--- src/rtl/clock_meter_pkg.sv ---
// clock_meter_pkg: FSM state and mode enums plus default parameter constants for clock_meter
package clock_meter_pkg;
  typedef enum logic [1:0] {IDLE, ARM, COUNT, PUBLISH} state_e;
  typedef enum logic [1:0] {STOPPED = 2'b00, SLOW = 2'b01, FAST = 2'b10, SAT = 2'b11} mode_e;
  localparam int unsigned GATE_CYCLES_DEF = 50000000;
  localparam int unsigned CNT_W_DEF = 24;
  localparam int unsigned FAST_MIN_DEF = 1000000;
endpackage

--- src/rtl/sync_edge_detect.sv ---
// sync_edge_detect: 2-flop synchronizer + edge flop; clk_i/rst_ni in, async_i in, edge_o one-cycle rising-edge strobe out
module sync_edge_detect (
  input  logic clk_i,
  input  logic rst_ni,
  input  logic async_i,
  output logic edge_o
);
  logic [2:0] sync_q, sync_d;
  assign sync_d = {sync_q[1:0], async_i};
  always_ff @(posedge clk_i or negedge rst_ni)
    if (!rst_ni) sync_q <= '0;
    else sync_q <= sync_d;
  assign edge_o = sync_q[1] & ~sync_q[2];
endmodule

--- src/rtl/clock_meter.sv ---
// clock_meter: counts cm_measClk_i rising edges over GATE_CYCLES reference cycles; ports clock/reset, measClk/enable/ack in, count/mode/valid/overrun out
module clock_meter
  import clock_meter_pkg::*;
#(
  parameter int unsigned GATE_CYCLES = GATE_CYCLES_DEF,
  parameter int unsigned CNT_W = CNT_W_DEF,
  parameter int unsigned FAST_MIN = FAST_MIN_DEF
) (
  input  logic             cm_clock50_i,
  input  logic             cm_rstn_i,
  input  logic             cm_measClk_i,
  input  logic             cm_enable_i,
  input  logic             cm_ack_i,
  output logic [CNT_W-1:0] cm_count_o,
  output logic [1:0]       cm_mode_o,
  output logic             cm_valid_o,
  output logic             cm_overrun_o
);
  localparam int GW = ($clog2(GATE_CYCLES) < 1) ? 1 : $clog2(GATE_CYCLES);
  localparam logic [GW-1:0] GATE_LAST = GW'(GATE_CYCLES - 1);
  localparam logic [CNT_W-1:0] CNT_MAX = '1;
  localparam logic [CNT_W-1:0] FAST_THR = CNT_W'(FAST_MIN);
  state_e state_q, state_d;
  mode_e mode_q, mode_d, mode_nx;
  logic [GW-1:0] gate_q, gate_d;
  logic [CNT_W-1:0] edges_q, edges_d, count_q, count_d;
  logic valid_q, valid_d, ovr_q, ovr_d, strobe;
  sync_edge_detect u_sync (
    .clk_i  (cm_clock50_i),
    .rst_ni (cm_rstn_i),
    .async_i(cm_measClk_i),
    .edge_o (strobe)
  );
  always_comb
    mode_nx = (edges_q == CNT_MAX) ? SAT : (edges_q >= FAST_THR) ? FAST : (edges_q != '0) ? SLOW : STOPPED;
  always_comb begin
    state_d = state_q;
    gate_d  = gate_q;
    edges_d = edges_q;
    count_d = count_q;
    mode_d  = mode_q;
    valid_d = valid_q & ~cm_ack_i;
    ovr_d   = (valid_q & cm_ack_i) ? 1'b0 : ovr_q;
    case (state_q)
      IDLE: state_d = cm_enable_i ? ARM : IDLE;
      ARM: begin
        gate_d  = '0;
        edges_d = '0;
        state_d = cm_enable_i ? COUNT : IDLE;
      end
      COUNT: begin
        gate_d  = gate_q + GW'(1);
        edges_d = (strobe && edges_q != CNT_MAX) ? edges_q + CNT_W'(1) : edges_q;
        state_d = !cm_enable_i ? IDLE : (gate_q == GATE_LAST) ? PUBLISH : COUNT;
      end
      PUBLISH: begin
        count_d = edges_q;
        mode_d  = mode_nx;
        valid_d = 1'b1;
        // an ack landing in the publish cycle consumes the old result, so no overrun
        ovr_d   = (valid_q & ~cm_ack_i) ? 1'b1 : ovr_q;
        state_d = cm_enable_i ? ARM : IDLE;
      end
      default: state_d = IDLE;
    endcase
  end
  always_ff @(posedge cm_clock50_i or negedge cm_rstn_i)
    if (!cm_rstn_i) begin
      state_q <= IDLE;
      gate_q  <= '0;
      edges_q <= '0;
      count_q <= '0;
      mode_q  <= STOPPED;
      valid_q <= 1'b0;
      ovr_q   <= 1'b0;
    end else begin
      state_q <= state_d;
      gate_q  <= gate_d;
      edges_q <= edges_d;
      count_q <= count_d;
      mode_q  <= mode_d;
      valid_q <= valid_d;
      ovr_q   <= ovr_d;
    end
  assign cm_count_o   = count_q;
  assign cm_mode_o    = mode_q;
  assign cm_valid_o   = valid_q;
  assign cm_overrun_o = ovr_q;
endmodule

--- config.mk ---
export PLATFORM = asap7
export DESIGN_NAME = clock_meter
export DESIGN_NICKNAME = d
export VERILOG_FILES = /design/src/rtl/clock_meter_pkg.sv /design/src/rtl/sync_edge_detect.sv /design/src/rtl/clock_meter.sv
export SDC_FILE = /design/constraint.sdc
export NUM_CORES = 1
export LEC_CHECK = 0
export ABC_AREA = 0
export BUFFER_PORTS_ARGS = -buffer_cell BUFx2_ASAP7_75t_R
export CAP_MARGIN = 30
export CORE_ASPECT_RATIO = 0.6
export CORE_MARGIN = 2
export CORE_UTILIZATION = 45
export CORNER = BC
export CTS_CLUSTER_DIAMETER = 30
export DETAILED_ROUTE_END_ITERATION = 10
export SYNTH_ARGS = -nofsm -noshare
export SYNTH_HDL_FRONTEND = slang
export SYNTH_SLANG_ARGS = --single-unit
--- constraint.sdc ---
# times in ps, capacitances in fF
create_clock -name cm_clock50_i -period 470 [get_ports cm_clock50_i]
set_input_delay 23.5 -clock cm_clock50_i [delete_from_list [all_inputs] [get_ports cm_clock50_i]]
set_output_delay 23.5 -clock cm_clock50_i [all_outputs]
set_load 5 [all_outputs]
* After elaboration in Yosys (flattened, before gate mapping)
Cells that the tools add are included.
** Storage, ports and cells
- Register bits :: 83
- Input bits :: 5
- Word-level logic and storage cells :: 47
** Operators by class
- $add $sub $neg :: 2
- Magnitude comparators :: 1
- Eq/ne operators :: 8
- Muxes and demuxes :: 15
- Bitwise logic cells :: 5
- Reduce and logical (&&, ||, !) cells :: 8
** Operators with widths (number)
- $pmux 26 s2 :: 1
- $pmux 24 s2 :: 1
- $add 26x1->26 const B :: 1
- $eq 26x26->1 const B :: 1
- $add 24x1->24 const B :: 1
- $eq 24x24->1 const B :: 1
- $ge 24x20->1 const B :: 1
- $mux 24 :: 1
- $ne 24x24->1 const B :: 1
- $reduce_bool 24->1 :: 1
- $mux 2 :: 4
- $mux 1 :: 7
- $pmux 2 s3 :: 1
- $eq 2x2->1 const B :: 2
- $ne 2x2->1 const B :: 2
- $reduce_and 2->1 :: 2
- $reduce_bool 2->1 :: 2
- $and 1x1->1 :: 3
- $eq 2x1->1 const B :: 1
- $logic_not 2->1 :: 1
- $not 1->1 :: 2
- $reduce_or 2->1 :: 1
- $logic_and 1x1->1 :: 1

* Depth between registers and ports, before layout
Gate-level depths: netlist of the first run.
- Depth after elaboration :: 5
- Gate-level depth with buffers :: 10

* By module
Synthesis of the first run repeated with hierarchy kept, for this count alone.
** Unflattened totals
- Cell total of the unflattened synthesis :: 481
- Area, all modules :: 66.033 um2
** By module, submodules not included
- clock_meter :: instances 1, cells an instance 474, area an instance 64.575 um2
- sync_edge_detect :: instances 1, cells an instance 7, area an instance 1.458 um2

* Least setup slack after synthesis of the first run
No wires, ideal clock.
- Kind :: reg-to-reg
- Start point :: register edges_q[0]
- End point :: register edges_q[4]
- Arrival time :: 224.9 ps
- Data required time :: 455.2 ps
- Slack :: 230.3 ps
- Cell stages (with the launch flop) :: 10
- Cells stage by stage :: DFFASRHQNx1 -> BUFx6f -> OR5x1 -> BUFx6f -> OR5x1 -> BUFx6f -> OAI21x1 -> BUFx6f -> AO22x1 -> OA211x2
** Between the ends
- Word-level cells in the longest chain between the ends :: 4
** RTL lines
- start: declaration :: RTL line clock_meter.sv:26 : logic [CNT_W-1:0] edges_q, edges_d, count_q, count_d;
- start signal: assignment :: RTL line clock_meter.sv:79 : edges_q <= edges_d;
- parallel branches: the longest is 4 deep, another holds $add 24x1->24
Parallel ways; which one is timed is not known. The select of a mux whose other input is x is not followed.
A chain may end at the register's enable or synchronous reset.

* Final worst setup path of the first run
- Start point :: register edges_q[1]
- End point :: register edges_q[18]
The elaborated chain is that of the path after synthesis.

==> results of run 1 <==
[metal layers]
layer | wire length, um | vias to the layer above | part of all wire, %
M6 | 0 | 0 | 0
M4 | 137 | 27 | 10
M2 | 617 | 2712 | 47
M3 | 545 | 287 | 41
M1 | - | 1802 | -
M5 | 21 | 0 | 1.6
M7 | 0 | - | 0
[flip-flops by register name (all words and copies together), names as in the netlist]
name / count
cm_mode_o: 2
cm_count_o: 24
edges_q: 24
state_q: 2
u_sync.sync_q: 3
cm_valid_o: 1
gate_q: 26
cm_overrun_o: 1
[worst paths after layout]
check | depth (start not counted) | end | from | slack [ps]
worst max register to register | 7 | edges_q[18] | edges_q[1] | 130
worst min register to register | 1 | u_sync.sync_q[2] | u_sync.sync_q[1] | 32
min in group asynchronous | 1 | cm_count_o[12] | cm_rstn_i | 6
worst max-delay path | 7 | edges_q[18] | edges_q[1] | 130
worst min-delay path | 4 | cm_overrun_o | cm_ack_i | 3
max in group asynchronous | 2 | gate_q[16] | cm_rstn_i | 351
[cell usage in the layout, fill, tap and decap left out, types with 3 or more instances in the layout]
cell,instances
BUFx2_ASAP7_75t_R,40
AOI21x1_ASAP7_75t_R,4
NAND2x1_ASAP7_75t_R,34
OR2x2_ASAP7_75t_R,15
TIEHIx1_ASAP7_75t_R,83
AND4x1_ASAP7_75t_R,8
AO32x1_ASAP7_75t_R,5
AOI22x1_ASAP7_75t_R,4
OA211x2_ASAP7_75t_R,11
AO21x1_ASAP7_75t_R,27
DFFASRHQNx1_ASAP7_75t_R,83
OAI21x1_ASAP7_75t_R,27
INVx1_ASAP7_75t_R,76
AND5x1_ASAP7_75t_R,5
AND3x1_ASAP7_75t_R,9
OR3x1_ASAP7_75t_R,32
AND2x2_ASAP7_75t_R,7
OA21x2_ASAP7_75t_R,43
BUFx4_ASAP7_75t_R,9
BUFx3_ASAP7_75t_R,5
NOR2x1_ASAP7_75t_R,19
OAI22x1_ASAP7_75t_R,3
OR5x1_ASAP7_75t_R,10
OR4x1_ASAP7_75t_R,23
[metrics by stage]
step	setup slack (ps)	instance area, um^2
after CTS	131.7	75.17
final	130.4	75.17
after global placement	141.7	73.06
after global routing	119.7	75.17
after detailed placement	137.5	73.06
after floorplan	230.3	71.65
[layout make-up]
type	instances	area [um^2]	share of cell area [%]
multi-input cells	296	29.89	39.76
inverters	76	3.324	4.422
clock inverters	5	0.4374	0.5818
repair buffers	44	3.281	4.364
tie cells	83	3.630	4.829
flip-flops and latches	83	31.46	41.85
clock buffers	11	1.166	1.552
well taps	68	1.983	2.638
[power groups by stage]
| stage | registers (W) | logic (W) | clock network [W] |
|---|---|---|---|
| 4_1_cts | 0.000296 | 0.000297 | 0.000167 |
| 3_3_place_gp | 0.000302 | 0.000294 | 0 |
| 5_1_grt | 0.000299 | 0.000310 | 0.000174 |
| 2_1_floorplan | 0.000288 | 0.000239 | 0 |
| 3_5_place_dp | 0.000302 | 0.000295 | 0 |
| 6_report | 0.000295 | 0.000293 | 0.000163 |
[worst register-to-register path: stages (launching register included)]
cell and delay, ps:
DFFASRHQNx1_ASAP7_75t_R 68, OR5x1_ASAP7_75t_R 59, OR5x1_ASAP7_75t_R 39, BUFx3_ASAP7_75t_R 25, OAI21x1_ASAP7_75t_R 59, BUFx3_ASAP7_75t_R 37, OR4x1_ASAP7_75t_R 20, AND3x1_ASAP7_75t_R 18
[cell families after synthesis]
family | after synthesis
AOI/OAI and AO/OA | 131
xor gates and xnor gates | 1
buffers and inverters | 113
DFF | 83
other | 1
and+or+nand+nor | 164
[repair_timing]
action,CTS,global route
gates resized for setup,0,0
endpoints found under the hold margin,5,0
hold buffers,7,0
setup endpoints to repair,0,0
==> results list, run 1 <==
- Clock network latency to the later pin of the worst-skew pair: 48 ps
- Post-synthesis share of cell area spent on full adders, half adders and majority gates: 0%
- The worst-case IR drop observed on VDD is 4689 uV.
- On the final layout, the worst hold slack is 2.625 ps.
* Overflow left after global routing: 0
* Least-Margin Pin Slew: 220.1 ps
- Leakage Power: 35.02 nW
* Gate count after technology mapping: 493
* Final design utilization: 51.76%
- After the last flow step, the layout net total stands at 598.
- Distinct cell type count of the synthesized netlist: 34
- Detailed-route wire length per cell: 1.982 um
- Sequential area share after synthesis: 46.23%
- Summing the areas of all and, or, nand and nor instances in the mapped netlist gives 22.60% of the synthesized area.
- After synthesis the netlist holds a flip-flop and latch count of 83.
- Wires add up to 1320 um.
- Data on the critical path arrives at its endpoint at 374 ps.
* GRT M3 Usage: 9.806%
- From synthesis to final layout, the design area changed by 10.45%.
- ANT nets after route: 0
- The first global-routing pass estimated 2146 um of wire.
* Critical path startpoint category: flip-flop
- Based on the critical path, the design can be clocked at up to 2945 MHz.
- CTS tree: done
- Measured against its own limit, the worst slew margin works out to 31.23%.
- The synthesized netlist devotes 21.08% of its cell area to compound gates.
- Crit path kind: reg2reg
- Core region area: 145.2 um^2
- The critical path contains buffers and inverters numbering 2 combined.
- The cell area that synthesis handed to floorplanning was 68.06 um^2.
* WP data required: 505 ps
- CP Max Fanout: 19
* Critical Path Slowest Stage Cell: DFFASRHQNx1_ASAP7_75t_R
- Drt drc: 0
- Critical Path, Cell by Cell: OR5x1, OR5x1, BUFx3, OAI21x1, BUFx3, OR4x1, AND3x1
- Average cell area after synthesis: 0.1381 um^2
* Sw power: 0.0003045 W
* Worst-case clock buffer depth: 2
* Post-CTS Setup Repair Bufs: 0
- Setup repair after global routing left no endpoint under its margin.
- I/O Buffers: 32
- Registers are responsible for 39.3% of the overall power.
- Combinational logic burns 39.0% of the power.
- Part of the total power dissipated in the clock network: 21.7%
- Setup TNS after final layout: 0 ps
- M2 demand-to-capacity share in global routing: 16.96%
* Number of top-level design ports: 33
- Vias per inst: 7.249
- CTS built an H-tree with a depth of 3.
- Capturing element type of the critical path: flip-flop
- Placer Congestion: 0.5782
* Filler Cells Inserted: 812
- Pins Over Slew Limit: 0
- Internal power: 0.0004471 W
- Result of the run: completed
- For this run, the slowest stage of the critical path takes 68 ps.
- The final critical path takes up 72.25% of the cycle.
- DFFASRHQNx1_ASAP7_75t_R takes more of the synthesized area than any other cell.
* Share of post-route cells with drive strength above 1: 23.24%
- Root Driver: BUFx4_ASAP7_75t_R
- Commonest cells in the netlist: DFFASRHQNx1_ASAP7_75t_R, INVx1_ASAP7_75t_R, OA21x2_ASAP7_75t_R
- Final min period: 339.6 ps
- Number of maximum-capacitance constraint violations: 0
* Class of the worst hold path: in2reg
- Ant. Diodes: 0
* Non-filler cells, final: 666
* Yosys warning count: 1
- Power per cell area: 9998 nW/um^2
* Post-synthesis share of cell area spent on xor and xnor gates: 0.2356%
* Synth async-reset ratio: 100.0%
* Clk slew on worst S/H paths: 21 ps
* HPWL after detailed placement: 919.1 um
- Busiest metal layer after global routing: M2
- Number of vias after detailed routing: 4828
- Clock tree synthesis found a total of 83 sinks.
* Die area: 268.8 um^2
- Once placement completed, the tool counted placed cells totaling 643.
* Die Width: 19.88 um
- Row cnt: 34
* Height of the die: 13.53 um
* Cell types occupying the most area after synthesis: DFFASRHQNx1_ASAP7_75t_R, OA21x2_ASAP7_75t_R, INVx1_ASAP7_75t_R
* Switching share of total power: 40.51%
- Clock buffers created by TritonCTS: 9
- Most instantiated flip-flop cell in the synthesis netlist: DFFASRHQNx1_ASAP7_75t_R
- In the global route stage, overall resource usage came out at 6.077%.
* 1st-pass router iterations: 4
- In the post-synthesis netlist, the cell with the most instances is DFFASRHQNx1_ASAP7_75t_R.
* Overall power after layout: 0.0007516 W
- Entering global routing, the biggest net connects 62 pins.
- Main combinational cell family by area after synthesis: simple AND/OR/NAND/NOR gates
- Grouping stages by cell kind, the critical path spends the most delay in simple AND/OR/NAND/NOR gates.
* Final Skew: 3.520 ps
- Initial standard-cell utilization of the core: 46.86%
- The number of hold violations in the final report came to 0.
- The via count of the first global-routing pass came to 4074.
- Proportion of netlist area held by the largest area contributor: 46.23%
* Final setup vio count: 0
- Grt M4 use: 2.115%
- For this block, the initial DRC count from the detailed router was 192.
No activity file was read; power rests on OpenSTA's default activity.
==> run 2, diff against run 1 <==
Clock period 470 ps to 340 ps, I/O delays scaled along.
==> run 2 against run 1 <==
Net effect:
- fmax up 23%
- clock power up 36%
- total power up 39%
- sequential power up 36%
- first-iteration DRC count down 39%
- clock-buffer cell count up 1
- via count up 1.1%
- clock skew up 0.12 ps
- die area unchanged
- utilization up 0.65 points
- global-route usage up 0.074 points
- final area up 1.3%
==> results list, run 2 (synthesis gave the netlist of run 1 again) <==
- In the finished design, the share of the clock period the worst path needs comes to 80.99%.
- Final design utilization: 52.41%
- Layout Cell Area excl Fill: 76.12 um^2
- In this run the count of I/O pins placed on the die edge is 33.
- Summing over every cut layer, the via total after detailed routing is 4883.
- Leakage Power: 36.11 nW
* GRT Total Usage: 6.152%
- Input and output buffers added on the ports amount to 32.
- The path class of the tightest hold or removal check is in2reg.
- Detailed-route wire length per cell: 1.985 um
- The clock net in this run drives a total of 83 sinks.
- Die Width: 19.88 um
- In the routed design, unresolved DRC markers number 0.
* Clock buffers created by TritonCTS: 9
- Ant. Diodes: 0
- Max reg flops: 26
- The multi-input combinational cells in the finished layout cover a total of 29.89 um^2.
- DR WL M4: 122 um
- In this run the remaining antenna-violating nets after routing total 0.
- CP Max Fanout: 17
* Filler Cells Inserted: 813
- F_max: 3632 MHz
- Core region area: 145.2 um^2
- Layout net count: 609
* Arrival time reported for the critical path endpoint: 320 ps
- Result of the run: completed
- Power per cell area: 13680 nW/um^2
* Share of post-route cells with drive strength above 1: 24.63%
- Leading cell types in the layout, fill and taps excluded: DFFASRHQNx1_ASAP7_75t_R, TIEHIx1_ASAP7_75t_R, INVx1_ASAP7_75t_R
- Final setup vio count: 0
- For the final database, setup skew stands at 3.642 ps.
- For the pin with the worst max-slew slack, the measured transition is 140.7 ps.
- Most flops, register: gate_q
- Capturing element type of the critical path: flip-flop
- After clock tree synthesis, the clock-pin slew on the worst setup and hold paths is 19 ps.
- The die covers 268.8 um^2.
* CTS tree: done
* Final hold violation count: 0
- For this configuration, the core starts out at a cell density of 46.86%.
- Pin count of the biggest net entering global routing: 84
- Depth of the worst register-to-register path: 6
- Cell depth of the worst hold path: 4
- First-pass GRT wire length: 2169 um
- The via count of the first global-routing pass came to 4301.
* M2 Wirelength: 647 um
- Wire segments on M3 add up to 554 um in the final route.
- The detailed router used layers up to and including M5.
* WP data required: 384 ps
- From synthesis to final layout, the design area changed by 11.85%.
- Detailed Route Iter0 Violations: 118
- Register cell area after layout: 31.46 um^2
* Total Wirelength: 1344 um
- The critical path in this run is classified as reg2reg.
- Detailed placement finished with a half-perimeter wire length of 941.8 um.
* Depth of the CTS H-tree: 3
- In the routed layout, each cell is associated on average with a via count of 7.213.
* Setup TNS after final layout: 0 ps
- The later pin in the worst-skew pair is clocked with a latency of 49 ps.
- IR analysis of the VDD net gives a maximum drop of 5156 uV.
- Worst slew slack as a fraction of its limit: 56.03%
- After layout, the minimum clock period comes to 275.4 ps.
- Post-CTS repair changed the size of 0 cells.
- STA classifies the critical path startpoint as a flip-flop.
* Pins Over Slew Limit: 0
- Across the run, the number of max-cap violations was 0.
- The tree is rooted in a BUFx4_ASAP7_75t_R.
* Area post-placement: 73.70 um^2
- Worst-case clock buffer depth: 2
* Height of the die: 13.53 um
- Buffers added to address setup during post-CTS repair amount to 0.
- Row cnt: 34
- Placer Congestion: 0.5710
- Overflow left after global routing: 0
* 1st-pass router iterations: 3
- RSZ-0062 raised after global routing: false
run 2: cell types whose count changed in the layout (fill, tap and decap cells not counted), sizes merged:
cell,delta
INV,-1
BUF,+12
run 2: repair_timing:
action                                 4_1_cts  5_1_grt
endpoints found under the hold margin       68        7
setup endpoints to repair                    0        0
hold buffers                                11        1
run 2: final cells by class:
cell class / instances / share of cell area, %
clock inverters: 4 / 0.4022
flip-flops and latches: 83 / 41.33
clock buffers: 12 / 1.628
inverters: 76 / 4.367
multi-input cells: 296 / 39.26
tie cells: 83 / 4.769
repair buffers: 55 / 5.631
well taps: 68 / 2.605
run 2: through the flow:
| step | worst slack, ps | instances | total power (W) | hold slack [ps] |
|---|---|---|---|---|
| finish | 64.65 | 677 | 0.001042 | 6.484 |
| global route | 61.66 | 677 | 0.001084 | 4.684 |
| CTS | 69.55 | 676 | 0.001052 | 1.525 |
| detailed placement | 72.62 | 649 | 0.0008300 | 18.17 |
| global placement | 74.83 | 649 | 0.0008286 | 18.18 |
| floorplan | 100.3 | 575 | 0.0007283 | 0.09650 |
run 2: power by group:
group / internal, W / leakage, nW / switching (W) / total (W)
logic: 0.000167 / 26.1 / 0.000252 / 0.000419
clock network: 0.0000904 / 1.14 / 0.000131 / 0.000221
registers: 0.000365 / 8.84 / 0.0000359 / 0.000401
total: 0.000623 / 36.1 / 0.000419 / 0.00104
run 2: worst paths after layout:
check,slack [ps],to,startpoint
hold / removal,6,state_q[0],cm_enable_i
max in group asynchronous,285,gate_q[21],cm_rstn_i
setup reg to reg,65,edges_q[21],edges_q[3]
min in group asynchronous,8,cm_count_o[1],cm_rstn_i
setup / recovery,65,edges_q[21],edges_q[3]
hold reg to reg,31,u_sync.sync_q[1],u_sync.sync_q[0]
run 2: critical path, cell delays in order, from the launching register on:
cell and delay (ps):
DFFASRHQNx1_ASAP7_75t_R 63, OR5x1_ASAP7_75t_R 57, OR5x1_ASAP7_75t_R 43, BUFx3_ASAP7_75t_R 27, OR5x1_ASAP7_75t_R 39, OA21x2_ASAP7_75t_R 20
AO21x2_ASAP7_75t_R 17
run 2: metal layers:
| metal | global-route usage [%] | up-vias |
|---|---|---|
| M4 | 1.867 | 22 |
| M5 | 1.097 | 0 |
| M6 | 0 | 0 |
| M1 | - | 1824 |
| M3 | 9.988 | 257 |
| M7 | 0 | - |
| M2 | 17.35 | 2780 |
==> run 3, diff against run 2 <==
Settings changed: PLACE_DENSITY from default to 0.66.
Clock period 340 ps to 230 ps, I/O delays scaled along.
==> run 3 against run 2 <==
Net effect:
- utilization is 3.1 points higher
- sequential power is 44% higher
- flip-flop and latch count stayed put
- wire length is 5.7% higher
- clock-buffer cell count is 1 higher
- global-route usage is 0.37 points higher
- clock skew is 0.35 ps lower
- total power is 54% higher
- via count is 5.8% higher
- combinational power is 58% higher
==> results list, run 3 (synthesis gave the netlist of run 1 again) <==
- Result of the run: completed
* Detailed Route Iter0 Violations: 127
- CTS tree: done
- The worst setup path is launched from a flip-flop.
- Clk slew on worst S/H paths: 20 ps
- Layout net count: 653
* Share of post-route cells with drive strength above 1: 30.02%
- Summed over all failing endpoints, the final setup total negative slack is 0 ps.
- After floorplanning, the core was divided into 34 placement rows.
- The analysis attributes to cell leakage a power of 43.33 nW.
- Once layout is done, the placed cells without fillers occupy 80.60 um^2.
- Portion of the clock cycle consumed by the worst path in the final layout: 98.34%
- Across the routed clock network, the largest skew measured is 3.296 ps.
* Total Wirelength: 1421 um
- The repair_antennas step left the layout with diodes totalling 0.
- The tightest min-delay check is of the in2async type.
* Number of maximum-capacitance constraint violations: 0
* Switching share of total power: 39.00%
- Of all nets on the critical path, the largest fanout is 10.
- The initial utilization of the core area, before any placement, comes to 46.86%.
- For this run, the top clock speed supported by timing is 4421 MHz.
- The floorplan step set the die width to 19.88 um.
* Sw power: 0.0006238 W
- In this run the tightest slew margin relative to its limit is 71.73%.
- At the end of routability-driven placement, the weighted congestion stood at 0.5978.
- Walking the worst path, the cells encountered are OR4x1, OR3x1, BUFx6f, OR5x2, OA211x2, AO21x1.
- ANT nets after route: 0
- Least-Margin Pin Slew: 90.46 ps
- Power comes to 0.001600 W.
- Number of sinks driven by the clock tree: 83
* DR WL M4: 177 um
- IR analysis of the VDD net gives a maximum drop of 8813 uV.
- The root buffer cell chosen for the clock tree is BUFx4_ASAP7_75t_R.
- The HPWL after detailed placement is 1058 um.
- The first detailed-routing pass took 6 iterations.
* Total buffers and inverters traversed by the critical path: 1
- Depth of the CTS H-tree: 3
* Final hold violation count: 0
* Synthesis-to-finish area growth: 18.42%
- Delay of the slowest cell on the worst path: 48 ps
* Clock buffers created by TritonCTS: 9
* Drt drc: 0
* Leading cell types in the layout, fill and taps excluded: DFFASRHQNx1_ASAP7_75t_R, TIEHIx1_ASAP7_75t_R, INVx1_ASAP7_75t_R
- The max-slew violation total from the final report is 0.
* Crit path kind: reg2reg
- Internal power: 0.0009757 W
- In this run the deepest clock path goes through 2 buffers.
* Overflow left after global routing: 0
- Share of total power in combinational logic: 41.4%
- Final min period: 226.2 ps
- I/O Buffers: 32
* WP data required: 274 ps
- Core region area: 145.2 um^2
- Including well taps, the total number of placed cells is 691.
- Clock latency on the worst-skew pair, taken at its later pin, is 48 ps.
- The filler cells instantiated in the layout total 752.
- Capturing element type of the critical path: flip-flop
* Post-CTS Setup Repair Bufs: 0
- In this run, flip-flops and latches consume 36.0% of the power.
- On the critical path the largest part of the delay comes from simple AND/OR/NAND/NOR gates.
- Number of top-level design ports: 33
- After detailed placement, the total cell area comes to 77.80 um^2.
- At the worst endpoint, the arrival time is 270 ps.
- Non-filler cells, final: 721
- Max reg flops: 26
* Part of the total power dissipated in the clock network: 22.6%
- Critical Path Slowest Stage Cell: OR5x2_ASAP7_75t_R
- Pin count of the biggest net entering global routing: 33
* GRT Total Usage: 6.517%
- Final setup vio count: 0
* Via count of the first global-routing pass: 4348
- Setup repair after global routing left no endpoint under its margin.
- For this block, wires on M2 add up to 621 um.
* Height of the die: 13.53 um
- First-pass GRT wire length: 2268 um
* Most flops, register: gate_q
* Final design utilization: 55.49%
* Detailed-route wire length per cell: 1.971 um
* Power per cell area: 19850 nW/um^2
* Die area: 268.8 um^2
* Routed wire length on M3: 600 um
- The routed layout has 5167 vias.
- After detailed routing, the number of vias per cell comes to 7.166.
run 3: stage by stage:
step / setup slack [ps] / hold slack [ps]
6_report: 3.822 / 0.8314
5_1_grt: 0.8334 / 0.7386
4_1_cts: 2.990 / 2.074
3_5_place_dp: 6.569 / 13.24
3_3_place_gp: 8.203 / 12.91
2_1_floorplan: -3.711 / -5.404
run 3: layout make-up:
type                    instances  area, um^2  share of cell area [%]
inverters                      76       3.324                   4.124
tie cells                      83       3.630                   4.504
clock inverters                 3      0.2333                  0.2894
multi-input cells             296       29.92                   37.12
flip-flops and latches         83       31.46                   39.04
well taps                      68       1.983                   2.460
repair buffers                 99       8.515                   10.56
clock buffers                  13       1.531                   1.899
run 3: layer usage:
| metal | global-route usage, % | share of wire, % |
|---|---|---|
| M2 | 17.95 | 44 |
| M3 | 10.75 | 42 |
| M4 | 2.247 | 12 |
| M5 | 1.173 | 1.5 |
| M6 | 0 | 0 |
| M7 | 0 | 0 |
run 3: power by group through the flow:
| stage | sequential (W) | combinational (W) | clock, W |
|---|---|---|---|
| 2_1_floorplan | 0.000588 | 0.000489 | 0 |
| 3_3_place_gp | 0.000590 | 0.000657 | 0 |
| 3_5_place_dp | 0.000590 | 0.000663 | 0 |
| 4_1_cts | 0.000577 | 0.000672 | 0.000365 |
| 5_1_grt | 0.000581 | 0.000699 | 0.000382 |
| 6_report | 0.000576 | 0.000663 | 0.000361 |
run 3: worst min-delay path, delay by kind of cell:
family | cells | cell delay (ps)
buffers and inverters | 4 | 59
run 3: what timing repair did:
action / in CTS / in global routing
hold endpoints to repair: 28 / 0
gates resized for setup: 0 / 1
hold buffers: 14 / 0
setup endpoints to repair: 0 / 3
run 3: path summary, 6_finish.rpt:
path / startpoint / endpoint / slack [ps] / cells past startpoint
min reg2reg: u_sync.sync_q[0] / u_sync.sync_q[1] / 32 / 1
max reg2reg: gate_q[3] / gate_q[19] / 4 / 6
max in group asynchronous: cm_rstn_i / gate_q[23] / 197 / 4
min in group cm_clock50_i: cm_ack_i / cm_valid_o / 3 / 5
min: cm_rstn_i / cm_count_o[3] / 0.8 / 4
max: gate_q[3] / gate_q[19] / 4 / 6
